**config.mk**
```make
export PLATFORM = asap7
export DESIGN_NAME = lorenz_dac_streamer
export DESIGN_NICKNAME = d
export VERILOG_FILES = /design/src/rtl/lorenz_dac_streamer.sv
export SDC_FILE = /design/constraint.sdc
export NUM_CORES = 1
export LEC_CHECK = 0
export CELL_PAD_IN_SITES_DETAIL_PLACEMENT = 0
export CELL_PAD_IN_SITES_GLOBAL_PLACEMENT = 1
export CORE_MARGIN = 3
export CORE_UTILIZATION = 47
export CORNER = TC
export CTS_BUF_LIST = BUFx2_ASAP7_75t_R
export DETAILED_ROUTE_END_ITERATION = 10
export DONT_BUFFER_PORTS = 1
export PLACE_DENSITY_LB_ADDON = 0.08
export SLEW_MARGIN = 40
export SYNTH_ARGS = -nofsm -noshare
export SYNTH_HDL_FRONTEND = slang
export SYNTH_SLANG_ARGS = --single-unit
```
**constraint.sdc**
```tcl
# times in ps, capacitances in fF
create_clock -name CLOCK_50 -period 319 [get_ports CLOCK_50]
set_clock_uncertainty 15 [all_clocks]
set_input_delay 15.95 -clock CLOCK_50 [delete_from_list [all_inputs] [get_ports CLOCK_50]]
set_output_delay 15.95 -clock CLOCK_50 [all_outputs]
set_load 3 [all_outputs]
```
**src/rtl/lorenz_dac_streamer.sv**
```systemverilog
// lorenz_dac_streamer: converts the Lorenz X/Y/Z states to 12-bit offset-binary codes and streams them as SPI frames to DAC channels 0-2; define LORENZ_DAC_LDAC_EN for a simultaneous LDAC update
module lorenz_dac_streamer #(
  parameter int SHIFT   = 15,
  parameter int CLK_DIV = 2
) (
  input  logic        CLOCK_50,
  input  logic        reset,
  input  logic        sample_valid,
  input  logic [26:0] X_K,
  input  logic [26:0] Y_K,
  input  logic [26:0] Z_K,
  input  logic        overrun_clr,
  output logic        busy,
  output logic        overrun,
  output logic        dac_sclk,
  output logic        dac_mosi,
  output logic        dac_cs_n
`ifdef LORENZ_DAC_LDAC_EN
  ,
  output logic        dac_ldac_n
`endif
);
  localparam int PER = 2 * CLK_DIV;
  localparam int CW = $clog2(PER);
  localparam logic [CW-1:0] LAST = CW'(PER - 1);
  localparam logic [CW-1:0] HALF = CW'(CLK_DIV);
`ifdef LORENZ_DAC_LDAC_EN
  localparam logic [1:0] CMD = 2'b00;
`else
  localparam logic [1:0] CMD = 2'b01;
`endif
  typedef enum logic [2:0] {S_IDLE, S_LOAD, S_SHIFT, S_GAP, S_LDAC} state_t;
  state_t state_q, state_d;
  logic [CW-1:0] cnt_q, cnt_d;
  logic [3:0] bit_q, bit_d;
  logic [1:0] ch_q, ch_d;
  logic [15:0] frame_q, frame_d;
  logic [2:0][11:0] code_q, code_d;
  logic overrun_q, overrun_d;
  logic sclk_q, mosi_q, cs_n_q;
  logic last, done, accept;
  logic [11:0] next_code;

  function automatic logic [11:0] to_code(input logic [26:0] s);
    logic signed [26:0] t;
    t = $signed(s) >>> SHIFT;
    return (t > 27'sd2047) ? 12'hFFF : (t < -27'sd2048) ? 12'h000 : {~t[11], t[10:0]};
  endfunction

  assign busy = state_q != S_IDLE;
  assign last = cnt_q == LAST;
`ifdef LORENZ_DAC_LDAC_EN
  assign done = state_q == S_LDAC && last;
`else
  assign done = state_q == S_GAP && last && ch_q == 2'd2;
`endif
  assign accept = sample_valid && (!busy || done);
  assign overrun_d = (sample_valid && !accept) || (overrun_q && !overrun_clr);
  assign next_code = ch_q == 2'd0 ? code_q[1] : code_q[2];
  assign overrun = overrun_q;
  assign dac_sclk = sclk_q;
  assign dac_mosi = mosi_q;
  assign dac_cs_n = cs_n_q;

  // sequencer: capture, per-channel frame load, 16-bit shift with divided bit timing, inter-frame gap
  always_comb begin
    state_d = state_q;
    cnt_d = cnt_q;
    bit_d = bit_q;
    ch_d = ch_q;
    frame_d = frame_q;
    code_d = code_q;
    case (state_q)
      S_IDLE: state_d = S_IDLE;
      S_LOAD: begin
        frame_d = {CMD, 2'd0, code_q[0]};
        ch_d = 2'd0;
        bit_d = 4'd0;
        cnt_d = '0;
        state_d = S_SHIFT;
      end
      S_SHIFT: begin
        cnt_d = last ? '0 : cnt_q + 1'b1;
        if (last) begin
          frame_d = {frame_q[14:0], 1'b0};
          bit_d = bit_q + 4'd1;
          state_d = bit_q == 4'd15 ? S_GAP : S_SHIFT;
        end
      end
      S_GAP: begin
        cnt_d = last ? '0 : cnt_q + 1'b1;
        if (last && ch_q != 2'd2) begin
          ch_d = ch_q + 2'd1;
          frame_d = {CMD, ch_q + 2'd1, next_code};
          bit_d = 4'd0;
          state_d = S_SHIFT;
        end else if (last) begin
`ifdef LORENZ_DAC_LDAC_EN
          state_d = S_LDAC;
`else
          state_d = S_IDLE;
`endif
        end
      end
      S_LDAC: begin
        cnt_d = last ? '0 : cnt_q + 1'b1;
        state_d = last ? S_IDLE : S_LDAC;
      end
      default: state_d = S_IDLE;
    endcase
    if (accept) begin
      code_d = {to_code(Z_K), to_code(Y_K), to_code(X_K)};
      state_d = S_LOAD;
    end
  end

  // sequencer and captured-code registers
  always_ff @(posedge CLOCK_50 or posedge reset) begin
    if (reset) begin
      state_q <= S_IDLE;
      cnt_q <= '0;
      bit_q <= 4'd0;
      ch_q <= 2'd0;
      frame_q <= 16'd0;
      code_q <= '0;
      overrun_q <= 1'b0;
    end else begin
      state_q <= state_d;
      cnt_q <= cnt_d;
      bit_q <= bit_d;
      ch_q <= ch_d;
      frame_q <= frame_d;
      code_q <= code_d;
      overrun_q <= overrun_d;
    end
  end

  // SPI pins are registered from the sequencer so MOSI only moves on the SCLK falling edge
  always_ff @(posedge CLOCK_50 or posedge reset) begin
    if (reset) begin
      sclk_q <= 1'b0;
      mosi_q <= 1'b0;
      cs_n_q <= 1'b1;
    end else begin
      sclk_q <= state_q == S_SHIFT && cnt_q >= HALF;
      mosi_q <= state_q == S_SHIFT && frame_q[15];
      cs_n_q <= state_q != S_SHIFT;
    end
  end

`ifdef LORENZ_DAC_LDAC_EN
  logic ldac_n_q;
  assign dac_ldac_n = ldac_n_q;

  // LDAC pulse after the last gap updates all three channels together
  always_ff @(posedge CLOCK_50 or posedge reset) begin
    if (reset) ldac_n_q <= 1'b1;
    else ldac_n_q <= state_q != S_LDAC;
  end
`endif
endmodule

```
======== Word level (Yosys, flattened, before mapping) ========
Index checks and enable logic that the tools add are counted.
word-level totals
  output and inout bits ................... 5
  register bits after elaboration ......... 67
  bits in writable memories ............... 0
  word-level logic and storage cells ...... 84
  latch bits .............................. 0
  memory bits (read-only) ................. 0
  memories kept ........................... 0
cells by class
  order comparisons ....................... 7
  multiply operators ...................... 0
  eq/ne operators ......................... 13
  mux-type cells .......................... 24
  shift-type cells ........................ 0
  add/subtract/negate cells ............... 3
  divide/modulo/power cells ............... 0
  reduce and logical (&&, ||, !) cells .... 22
  bitwise logic cells ..................... 3
operator list
  operator                number
  $mux W12                7
  $pmux W16 S3            1
  $gt A12 B12 Y1 const B  3
  $lt A12 B12 Y1 const B  3
  $mux W16                2
  $mux W3                 5
  $pmux W3 S4             1
  $pmux W4 S3             1
  $logic_and A1 B1 Y1     8
  $mux W4                 2
  $pmux W2 S2             2
  $eq A3 B2 Y1 const B    2
  $reduce_bool A3 Y1      2
  $add A2 B1 Y2 const B   2
  $add A4 B1 Y4 const B   1
  $eq A2 B2 Y1 const B    2
  $eq A4 B4 Y1 const B    1
  $mux W2                 2
  $ne A2 B2 Y1 const B    2
  $ne A4 B3 Y1 const B    1
  $reduce_and A2 Y1       2
  $reduce_bool A2 Y1      2
  $eq A3 B1 Y1 const B    1
  $eq A3 B3 Y1 const B    1
  11 further kinds        16

======== Depth between registers and ports, before layout ========
Gate-level depths: netlist of the first run.
  word-level depth ........................ 8
  gate-level depth with buffers ........... 9
  gate-level depth less buffers ........... 5

======== Least setup slack after synthesis of the first run ========
Ideal clock, no wire load.
  kind .................................... register -> register
  start point ............................. reg cnt_q[0]
  end point ............................... reg code_q[1] in the netlist's numbering
  period minus slack after synthesis ...... 319.9 ps
  setup time .............................. 18.8 ps
  setup slack ............................. -0.9 ps
  arrival ................................. 286.1 ps
  stages on the path, launching flop included .. 9
  cells stage by stage .................... DFFASRHQNx1 > OR2x2 > BUFx6f > OR5x1 > AO21x1 > BUFx6f > BUFx6f > NAND2x1 > OA21x2
between the ends
  word-level cells in the longest chain between the ends .. 5
RTL lines
  what                              RTL line  text
  start, declared                   34        logic [CW-1:0] cnt_q, cnt_d;
  start signal, assigned            129       cnt_q <= cnt_d;
  $eq A2 B2 Y1                      51        assign last = cnt_q == LAST;
  $logic_and A1 B1 Y1 (2 in a row)  55        assign done = state_q == S_GAP && last && ch_q == 2'd2;
  $logic_or A1 B1 Y1                57        assign accept = sample_valid && (!busy || done);
  $logic_and A1 B1 Y1               57
  end signal, assigned              133       code_q <= code_d;
  end, declared                     38        logic [2:0][11:0] code_q, code_d;
No other way between the ends.
A chain may end at the register's enable or synchronous reset.

======== Worst setup path in the final report of the first run ========
  start point ............................. reg cnt_q[1]
  end point ............................... reg code_q[18] in the netlist's numbering
Same word-level chain as after synthesis.

==> summary.txt, run 1 <==
Outcome
  • Outcome: finished clean

Global route
  • Number of global-route vias before repair: 3366
  • First-pass GRT wire length: 1686 µm
  • Grt ovf: 0
  • Pin count of the biggest net entering global routing: 49
  • Gr usage total: 4.899%

Job
  • Max-cap violations: 0

Setup path
  • Crit Path Max Fanout: 13
  • R2R depth: 7
  • Crit path kind: flip-flop to flip-flop
  • Data required, critical path: 350 ps
  • Largest stage delay on the critical path: 67 ps
  • Setup crit start kind: flip-flop
  • Setup crit end kind: flip-flop
  • Flop2flop setup slack: 7 ps
  • Critical path's slowest cell: DFFASRHQNx1
  • Crit path cell chain: OR2x2, OR5x1, AO21x2, BUFx6f, NAND2x1, OA21x2, BUFx2
  • WP data arrival: 343 ps
  • R2r startpoint: cnt_q[1]
  • Critical path's top delay family: simple AND/OR/NAND/NOR gates
  • Buf+Inv Stages, Crit Path: 2
  • R2r endpoint: code_q[18]

Detailed routing
  • Routed wire length: 1131 µm
  • DRC viols: 0
  • 1st-pass router iterations: 4
  • M3 wire length: 541 µm
  • M4 WL: 133 µm
  • Vias: 3775
  • Via density: 6.099
  • Final ANT Viol Nets: 0
  • Routed length on M2: 398 µm
  • Average routed wire per standard cell: 1.827 µm
  • Starting DRT DRC Count: 151

Floorplan
  • Total die area: 262.6 µm²
  • Core Region: 98.68 µm²
  • Initial Util: 49.62%
  • Die height: 16.21 µm
  • Row count: 36
  • Top Ports: 90
  • Die width: 16.21 µm

CTS
  • Maximum clock insertion buffer count: 2
  • Root Buffer: BUFx2
  • Clock transition at path regs: 34 ps
  • CTS tree: built
  • CTS Sinks: 67
  • Total CTS buffers: 9
  • Clock latency on the worst-skew pair: 63 ps
  • H-tree depth: 3

Placed design
  • IO Port Bufs: 0
  • Final RePlAce weighted congestion: 0.5147
  • Dpl hpwl: 678 µm
  • Pre-CTS WS: 15.87 ps

Power
  • PwrDens: 21030 nW/µm²
  • Net switching power: 522.5 µW
  • Internal power: 879.9 µW
  • Comb power frac: 54.8%
  • Net Sw Frac: 37.26%
  • Maximum vdd drop: 7.878 mV
  • Register share of total power: 36.6%
  • Clock network power share: 8.6%
  • Pleak: 0.04777 µW

Min path
  • Hold Path Cell Cnt: 6
  • Worst Hold Endpoint: code_q[11]
  • Worst hold path type: input port to flip-flop
  • Min-delay src: X_K[26]

STA
  • Headroom to the max-slew limit: 68.20%
  • Fmax: 3204 MHz
  • Worst-Margin Slew: 101.8 ps
  • Final setup viols: 0
  • RSZ-0062 raised after global routing: false
  • Final hold vios: 0
  • Worst Slack Setup Final: 6.849 ps
  • Setup TNS Final: 0 ps
  • Fin crit share: 97.85%
  • Final count of pins violating max slew: 0
  • Final min period: 312.2 ps

Yosys
  • Flops & latches, synth: 67
  • Synth warn: 1
  • Dominant synthesized flop cell: DFFASRHQNx1
  • Top-count cell post-synth: DFFASRHQNx1
  • Yosys top cell by area: DFFASRHQNx1
  • Post-Syn Instances: 308
  • Mapped cell area: 48.96 µm²
  • Cells taking the most area after synthesis: DFFASRHQNx1 (52%), OA21x2 (7.9%), NAND2x1 (6.8%), AOI21x1 (4.5%), AO21x1 (4.1%)
  • Commonest cells post-synth: DFFASRHQNx1 (67), NAND2x1 (38), OA21x2 (38)
  • Sequential share of the synthesized area: 51.88%
  • Fraction of registers with async set/reset: 100.0%
  • Post-synth cell types: 28
  • Syn Area/Cell: 0.1590 µm²
  • Synth top area share: 51.88%

Final layout
  • ANT cells: 0
  • Fillers: 503
  • Footprint of the multi-input gates: 20.31 µm²
  • Ratio of cells with drive above 1 in the final layout: 50.82%
  • Fin nets: 629
  • Post-synthesis to final-layout area growth: 36.18%
  • Flip-flop and latch area: 25.40 µm²
[power groups by stage]
| stage | combinational (µW) | sequential, µW | clock [µW] |
|---|---|---|---|
| finish | 768 | 514 | 121 |
| global route | 809 | 520 | 130 |
| CTS | 725 | 513 | 123 |
| detailed placement | 679 | 522 | 0 |
| global placement | 673 | 521 | 0 |
| floorplan | 632 | 506 | 0 |
[metal layers]
metal / GRT usage, % / vias to the layer above / part of all wire [%]
M6: 0 / 0 / 0
M4: 2.757 / 35 / 12
M7: 0 / - / 0
M3: 8.892 / 175 / 48
M1: - / 1467 / -
M2: 10.57 / 2098 / 35
M5: 1.896 / 0 / 5.0
[registers in the layout (all words and copies together), names as in the netlist]
| register | count |
|---|---|
| frame_q | 16 |
| bit_q | 4 |
| ch_q | 2 |
| code_q | 36 |
| cnt_q | 2 |
| state_q | 3 |
| overrun | 1 |
| dac_cs_n | 1 |
| dac_sclk | 1 |
| dac_mosi | 1 |
[placed cells by master (no fill, tap or decap), drive strengths merged]
cell       netlist  layout
BUF             26     195
DFFASRHQN       67      67
TIEHI            1      67
NAND2           38      38
OA21            38      38
AO21            23      23
AOI21           19      19
INV             14      18
AND2            17      17
AND3            15      15
OA222           11      11
OAI21            8       8
OR3              7       7
NOR2             6       6
OR2              5       5
OA211            3       3
OR4              3       3
XNOR2            1       1
AOI22            1       1
OR5              1       1
OAI22            1       1
AO32             1       1
XOR2             1       1
AO22             1       1
[cells by family after synthesis]
kind of cell           share of synthesized area [%]
AO/OA/AOI/OAI                                  24.21
other                                        0.08934
AND/OR/NAND/NOR                                16.59
XOR/XNOR                                      0.6552
buffers and inverters                          6.581
flip-flops                                     51.88
[tightest hold or removal path, cell delays in order]
cell and delay [ps]:
BUFx2 13, BUFx2 16, BUFx2 15, BUFx2 17, AOI21x1 9, BUFx2 17
[worst max-delay path by stage]
stage	slack, ps	to	from	cells past startpoint
CTS	4	code_q[34]	cnt_q[1]	7
global placement	18	frame_q[12]	state_q[0]	5
finish	7	code_q[18]	cnt_q[1]	7
floorplan	1	code_q[1]	cnt_q[0]	8
detailed placement	16	frame_q[12]	state_q[0]	5
global route	2	frame_q[12]	state_q[0]	5
[repair_timing]
item,4_1_cts,5_1_grt
endpoints found under the hold margin,104,30
hold buffers,103,59
gates resized for setup,0,1
setup buffers,0,4
setup endpoints to repair,0,7
[area by class of cell]
class | instances | area share (%)
Sequential cell | 67 | 38.09
Multi-Input combinational cell | 200 | 30.46
Tie cell | 67 | 4.395
Clock inverter | 4 | 0.3936
Inverter | 14 | 0.9840
Tap cell | 72 | 3.149
Clock buffer | 10 | 1.093
Timing Repair Buffer | 185 | 21.43
[per-stage QoR]
step	power, µW	hold slack [ps]	instance area (µm²)	cells	utilization (%)
5_1_grt	1460	-1.135	66.67	619	67.57
2_1_floorplan	1139	-2.832	51.85	374	-
4_1_cts	1361	-46.87	61.91	556	62.74
3_3_place_gp	1194	-2.414	53.41	439	54.12
3_5_place_dp	1201	-1.969	53.41	439	54.12
6_report	1402	4.783	66.67	619	67.57
No activity file was read; power rests on OpenSTA's default activity.
==> run 2: changes to the inputs <==
--- a/config.mk
+++ b/config.mk
@@ -14,6 +14,7 @@
 export DETAILED_ROUTE_END_ITERATION = 10
 export DONT_BUFFER_PORTS = 1
 export PLACE_DENSITY_LB_ADDON = 0.08
+export RECOVER_POWER = 25
 export SLEW_MARGIN = 40
 export SYNTH_ARGS = -nofsm -noshare
 export SYNTH_HDL_FRONTEND = slang
==> run 2 against run 1 <==
  * Via count barely moved
  * Wire length did not move
  * Fmax barely moved
  * Sequential share of layout area rose by 0.050 points
  * Combinational power barely moved
  * Utilization fell by 0.089 points
  * Sequential power barely moved
  * Cell count did not move
  * Hold slack did not move
  * Largest cell class unchanged
  * Largest power group unchanged
  * Highest routed layer unchanged
==> summary.txt, run 2 (synthesis gave the netlist of run 1 again) <==
Power
  • Pleak: 0.04761 µW
  • Power, Total: 1402 µW
  • PwrDens: 21060 nW/µm²
  • Maximum vdd drop: 7.878 mV

Global route
  • First-pass GRT wire length: 1686 µm
  • Number of global-route vias before repair: 3366
  • Pin count of the biggest net entering global routing: 49
  • Grt ovf: 0
  • Gr usage total: 4.899%

Final layout
  • Ratio of cells with drive above 1 in the final layout: 50.64%
  • Most common cell after layout, fill and taps aside: BUFx2
  • Post-synthesis to final-layout area growth: 36.00%
  • Fin nets: 629
  • Most frequent cells in the layout: BUFx2 (173), DFFASRHQNx1 (67), TIEHIx1 (67)
  • ANT cells: 0
  • Largest register by flop count: code_q
  • Max FFs per register: 36
  • Post-route insts no fill: 619
  • Top flop regs: code_q: 36 flops, frame_q: 16 flops, bit_q: 4 flops

CTS
  • Root Buffer: BUFx2
  • Clock transition at path regs: 34 ps
  • Total CTS buffers: 9
  • H-tree depth: 3
  • Clock latency on the worst-skew pair: 63 ps
  • Maximum clock insertion buffer count: 2
  • CTS tree: built
  • CTS Sinks: 67

Setup path
  • Critical path's slowest cell: DFFASRHQNx1
  • Setup crit start kind: flip-flop
  • Data required, critical path: 350 ps
  • Buf+Inv Stages, Crit Path: 2
  • Largest stage delay on the critical path: 67 ps
  • Crit Path Max Fanout: 13
  • Crit path cell chain: OR2x2, OR5x1, AO21x2, BUFx6f, NAND2x1, OA21x2, BUFx2
  • Setup crit end kind: flip-flop
  • WP data arrival: 343 ps
  • Critical path's top delay family: simple AND/OR/NAND/NOR gates
  • Crit path kind: flip-flop to flip-flop

Detailed routing
  • DRC viols: 0
  • Routed wire length: 1131 µm
  • 1st-pass router iterations: 4
  • Starting DRT DRC Count: 151
  • Vias: 3777
  • Average routed wire per standard cell: 1.827 µm
  • Final ANT Viol Nets: 0
  • Via density: 6.102

Floorplan
  • Die height: 16.21 µm
  • Top Ports: 90
  • Row count: 36
  • Total die area: 262.6 µm²
  • Initial Util: 49.62%
  • Core Region: 98.68 µm²
  • Die width: 16.21 µm

Job
  • Max-cap violations: 0

STA
  • Final min period: 312.1 ps
  • Worst-Margin Slew: 221.2 ps
  • Fin crit share: 97.85%
  • Fmax: 3204 MHz
  • Final setup viols: 0
  • Worst Slack Setup Final: 6.852 ps
  • Final hold vios: 0
  • RSZ-0062 raised after global routing: false
  • Setup TNS Final: 0 ps
  • Headroom to the max-slew limit: 30.87%
  • Final count of pins violating max slew: 0

Placed design
  • IO Port Bufs: 0
  • Pre-CTS WS: 15.87 ps
  • Final RePlAce weighted congestion: 0.5147
  • Cell count after placement: 439
  • Dpl hpwl: 678 µm

Min path
  • Worst hold path type: input port to flip-flop

Outcome
  • Outcome: finished clean
[run 2: changes by cell type in the layout (fill, tap and decap cells not counted)]
cell / previous run / this run
INVx1: 12 / 13
BUFx6f: 5 / 4
INVx2: 4 / 3
BUFx2: 172 / 173
[run 2: layout make-up]
class / count / area [µm²]
Fill cell: 504 / 32.09
Sequential cell: 67 / 25.40
Multi-Input combinational cell: 200 / 20.31
Timing Repair Buffer: 185 / 14.22
Tie cell: 67 / 2.931
Tap cell: 72 / 2.100
Clock buffer: 10 / 0.7290
Inverter: 14 / 0.6415
Clock inverter: 4 / 0.2624
[run 2: worst reg2reg max path: cells and delay by family, from the launching register on]
family	cells	stage delay (ps)
AND/OR/NAND/NOR	3	94
AO/OA/AOI/OAI	2	67
flip-flops	1	67
buffers and inverters	2	52
[run 2: final timing paths]
| check | startpoint | end | slack (ps) | cells past startpoint |
|---|---|---|---|---|
| worst max-delay path | cnt_q[1] | code_q[18] | 7 | 7 |
| worst min-delay path | X_K[26] | code_q[11] | 5 | 6 |
| worst max register to register | cnt_q[1] | code_q[18] | 7 | 7 |
| worst min register to register | frame_q[14] | frame_q[15] | 40 | 1 |
| max in group asynchronous | reset | frame_q[6] | 164 | 7 |
| min in group asynchronous | reset | bit_q[3] | 15 | 6 |
[run 2: layer usage]
metal	vias up	wire length [µm]	GRT usage, %
M7	-	0	0
M6	0	0	0
M1	1467	-	-
M4	35	133	2.757
M2	2099	399	10.57
M3	176	541	8.892
M5	0	57	1.896
[run 2: what timing repair did]
item                                   4_1_cts  5_1_grt
setup endpoints to repair                    0        7
hold buffers                               103       59
endpoints found under the hold margin      104       30
setup buffers                                0        4
resized for setup                            0        1
[run 2: per-stage QoR]
step           utilization, %  instance area (µm²)  hold slack [ps]
2_1_floorplan               -                51.85           -2.832
3_3_place_gp            54.12                53.41           -2.414
3_5_place_dp            54.12                53.41           -1.969
4_1_cts                 62.74                61.91           -46.87
5_1_grt                 67.48                66.59           -1.135
6_report                67.48                66.59            4.783
[run 2: where the power goes]
part / internal, µW / leakage, µW / switching [µW]
combinational: 418 / 0.0342 / 350
sequential: 427 / 0.0125 / 87.1
clock: 35.2 / 0.000938 / 85.5
total: 880 / 0.0476 / 522
==> run 3: changes to the inputs <==
==> constraint.sdc (replaced) <==
# times in ps, capacitances in fF
create_clock -name CLOCK_50 -period 319 [get_ports CLOCK_50]
set_clock_uncertainty 15 [all_clocks]
set_input_delay 0 -clock CLOCK_50 [delete_from_list [all_inputs] [get_ports CLOCK_50]]
set_output_delay 0 -clock CLOCK_50 [all_outputs]
set_load 3 [all_outputs]
==> run 3 against run 2 <==
  * Global-route usage about the same
  * Via count up 9.4%
  * Combinational power up 2%
  * Non-clock buffer count up 48
  * Critical path depth unchanged
  * Sequential power about the same
  * Cell count up 8.1%
  * Die area unchanged
  * Fmax up 0.70%
  * Largest power group unchanged
==> summary.txt, run 3 (synthesis gave the netlist of run 1 again) <==
Detailed routing
  • Routed length on M2: 416 µm
  • Routed wire length: 1247 µm
  • DRC viols: 0
  • Starting DRT DRC Count: 96
  • Final ANT Viol Nets: 0
  • M4 WL: 158 µm
  • Average routed wire per standard cell: 1.864 µm
  • Via density: 6.178
  • 1st-pass router iterations: 4
  • Vias: 4133
  • M3 wire length: 617 µm

CTS
  • H-tree depth: 3
  • Total CTS buffers: 9
  • Clock latency on the worst-skew pair: 65 ps
  • CTS tree: built
  • CTS Sinks: 67
  • Maximum clock insertion buffer count: 2
  • Root Buffer: BUFx2
  • Clock transition at path regs: 38 ps

Global route
  • Grt ovf: 0
  • M4 Use GR: 2.846%
  • Number of global-route vias before repair: 3321
  • Pin count of the biggest net entering global routing: 40
  • First-pass GRT wire length: 1676 µm
  • Gr usage total: 4.856%
  • Global Route M2 Usage: 10.50%
  • Busiest grt layer: M2
  • M3 Usage GRT: 8.656%

Final layout
  • Top flop regs: code_q: 36 flops, frame_q: 16 flops, bit_q: 4 flops
  • Max FFs per register: 36
  • ANT cells: 0
  • Most common cell after layout, fill and taps aside: BUFx2
  • Fillers: 464
  • Most frequent cells in the layout: BUFx2 (223), DFFASRHQNx1 (67), TIEHIx1 (67)
  • Largest register by flop count: code_q
  • Post-synthesis to final-layout area growth: 43.51%
  • Ratio of cells with drive above 1 in the final layout: 54.94%
  • Fin nets: 677

Placed design
  • Pre-CTS WS: 17.44 ps
  • Dpl hpwl: 687.6 µm
  • Final RePlAce weighted congestion: 0.5191
  • IO Port Bufs: 0

Floorplan
  • Die width: 16.21 µm
  • Total die area: 262.6 µm²
  • Top Ports: 90
  • Die height: 16.21 µm
  • Row count: 36
  • Initial Util: 49.62%
  • Core Region: 98.68 µm²

Setup path
  • Setup crit start kind: flip-flop
  • Worst Setup SP: cnt_q[1]
  • Crit path kind: flip-flop to flip-flop
  • Setup crit end kind: flip-flop
  • R2r startpoint: cnt_q[1]
  • Crit Path Max Fanout: 17
  • WP data arrival: 342 ps
  • Data required, critical path: 351 ps

Power
  • Pleak: 0.05102 µW
  • PwrDens: 20380 nW/µm²
  • Internal power: 893.1 µW
  • Clock network power share: 9.3%
  • Comb power frac: 54.7%
  • Net Sw Frac: 37.63%
  • Maximum vdd drop: 7.347 mV
  • Register share of total power: 36.0%
  • Net switching power: 538.9 µW

STA
  • Setup TNS Final: 0 ps
  • RSZ-0062 raised after global routing: false
  • Final setup viols: 0
  • Headroom to the max-slew limit: 60.07%
  • Fin crit share: 97.17%
  • Final hold vios: 0
  • Fmax: 3226 MHz
  • Worst-Margin Slew: 127.8 ps
  • Final min period: 310.0 ps
  • Final count of pins violating max slew: 0
  • Worst Slack Setup Final: 9.012 ps

Job
  • Max-cap violations: 0

Min path
  • Worst hold path type: input port to flip-flop
  • Min-delay src: Y_K[23]

Outcome
  • Outcome: finished clean
run 3: cell count changes in the layout (fill, tap and decap cells not counted):
| cell | delta |
|---|---|
| BUFx2 | +50 |
| BUFx3 | -1 |
| INVx2 | -2 |
| INVx3 | +3 |
| OR3x1 | -1 |
| OR3x2 | +1 |
run 3: worst paths after layout:
check	slack, ps	end	depth (start not counted)
setup / recovery	9	code_q[18]	7
hold / removal	4	code_q[20]	6
setup reg to reg	9	code_q[18]	7
hold reg to reg	38	frame_q[15]	1
max in group asynchronous	176	dac_cs_n	9
min in group asynchronous	18	dac_mosi	8
run 3: metrics by stage:
stage / total power [µW] / hold WS [ps] / area, µm² / utilization [%] / cells
final: 1432 / 4.155 / 70.26 / 71.20 / 669
after global routing: 1485 / -0.5885 / 70.26 / 71.20 / 669
after CTS: 1376 / -63.88 / 62.08 / 62.91 / 558
after detailed placement: 1200 / -18.29 / 53.41 / 54.12 / 439
after global placement: 1195 / -18.35 / 53.41 / 54.12 / 439
after floorplan: 1139 / -18.78 / 51.85 / - / 374
run 3: final cells by class:
type	instances	area (µm²)	share of cell area [%]
flip-flops and latches	67	25.40	36.15
multi-input cells	200	20.32	28.93
repair buffers	233	17.70	25.19
tie cells	67	2.931	4.171
well taps	72	2.100	2.988
clock buffers	11	0.8019	1.141
inverters	14	0.6415	0.9131
clock inverters	5	0.3645	0.5188
run 3: timing repair:
item	in CTS	in global routing
gates resized for setup	0	2
setup endpoints to repair	0	9
setup buffers	0	3
hold buffers	103	106
hold endpoints to repair	77	39
run 3: power groups by stage:
stage               logic (µW)  clock network (µW)  registers (µW)
global placement           673                   0             521
floorplan                  632                   0             506
finish                     784                 133             515
detailed placement         679                   0             522
CTS                        731                 132             513
global route               823                 141             521
run 3: critical path, cell delays in order (launching register included):
cell,delay (ps)
DFFASRHQNx1,67
OR2x2,30
OR5x1,45
AO21x2,42
BUFx6f,33
NAND2x1,17
OA21x2,24
BUFx2,17
run 3: layer usage:
metal  share of wire, %  vias to the layer above
M7                    0                        -
M5                  4.3                        0
M1                    -                     1565
M4                   13                       34
M6                    0                        0
M2                   33                     2272
M3                   49                      262
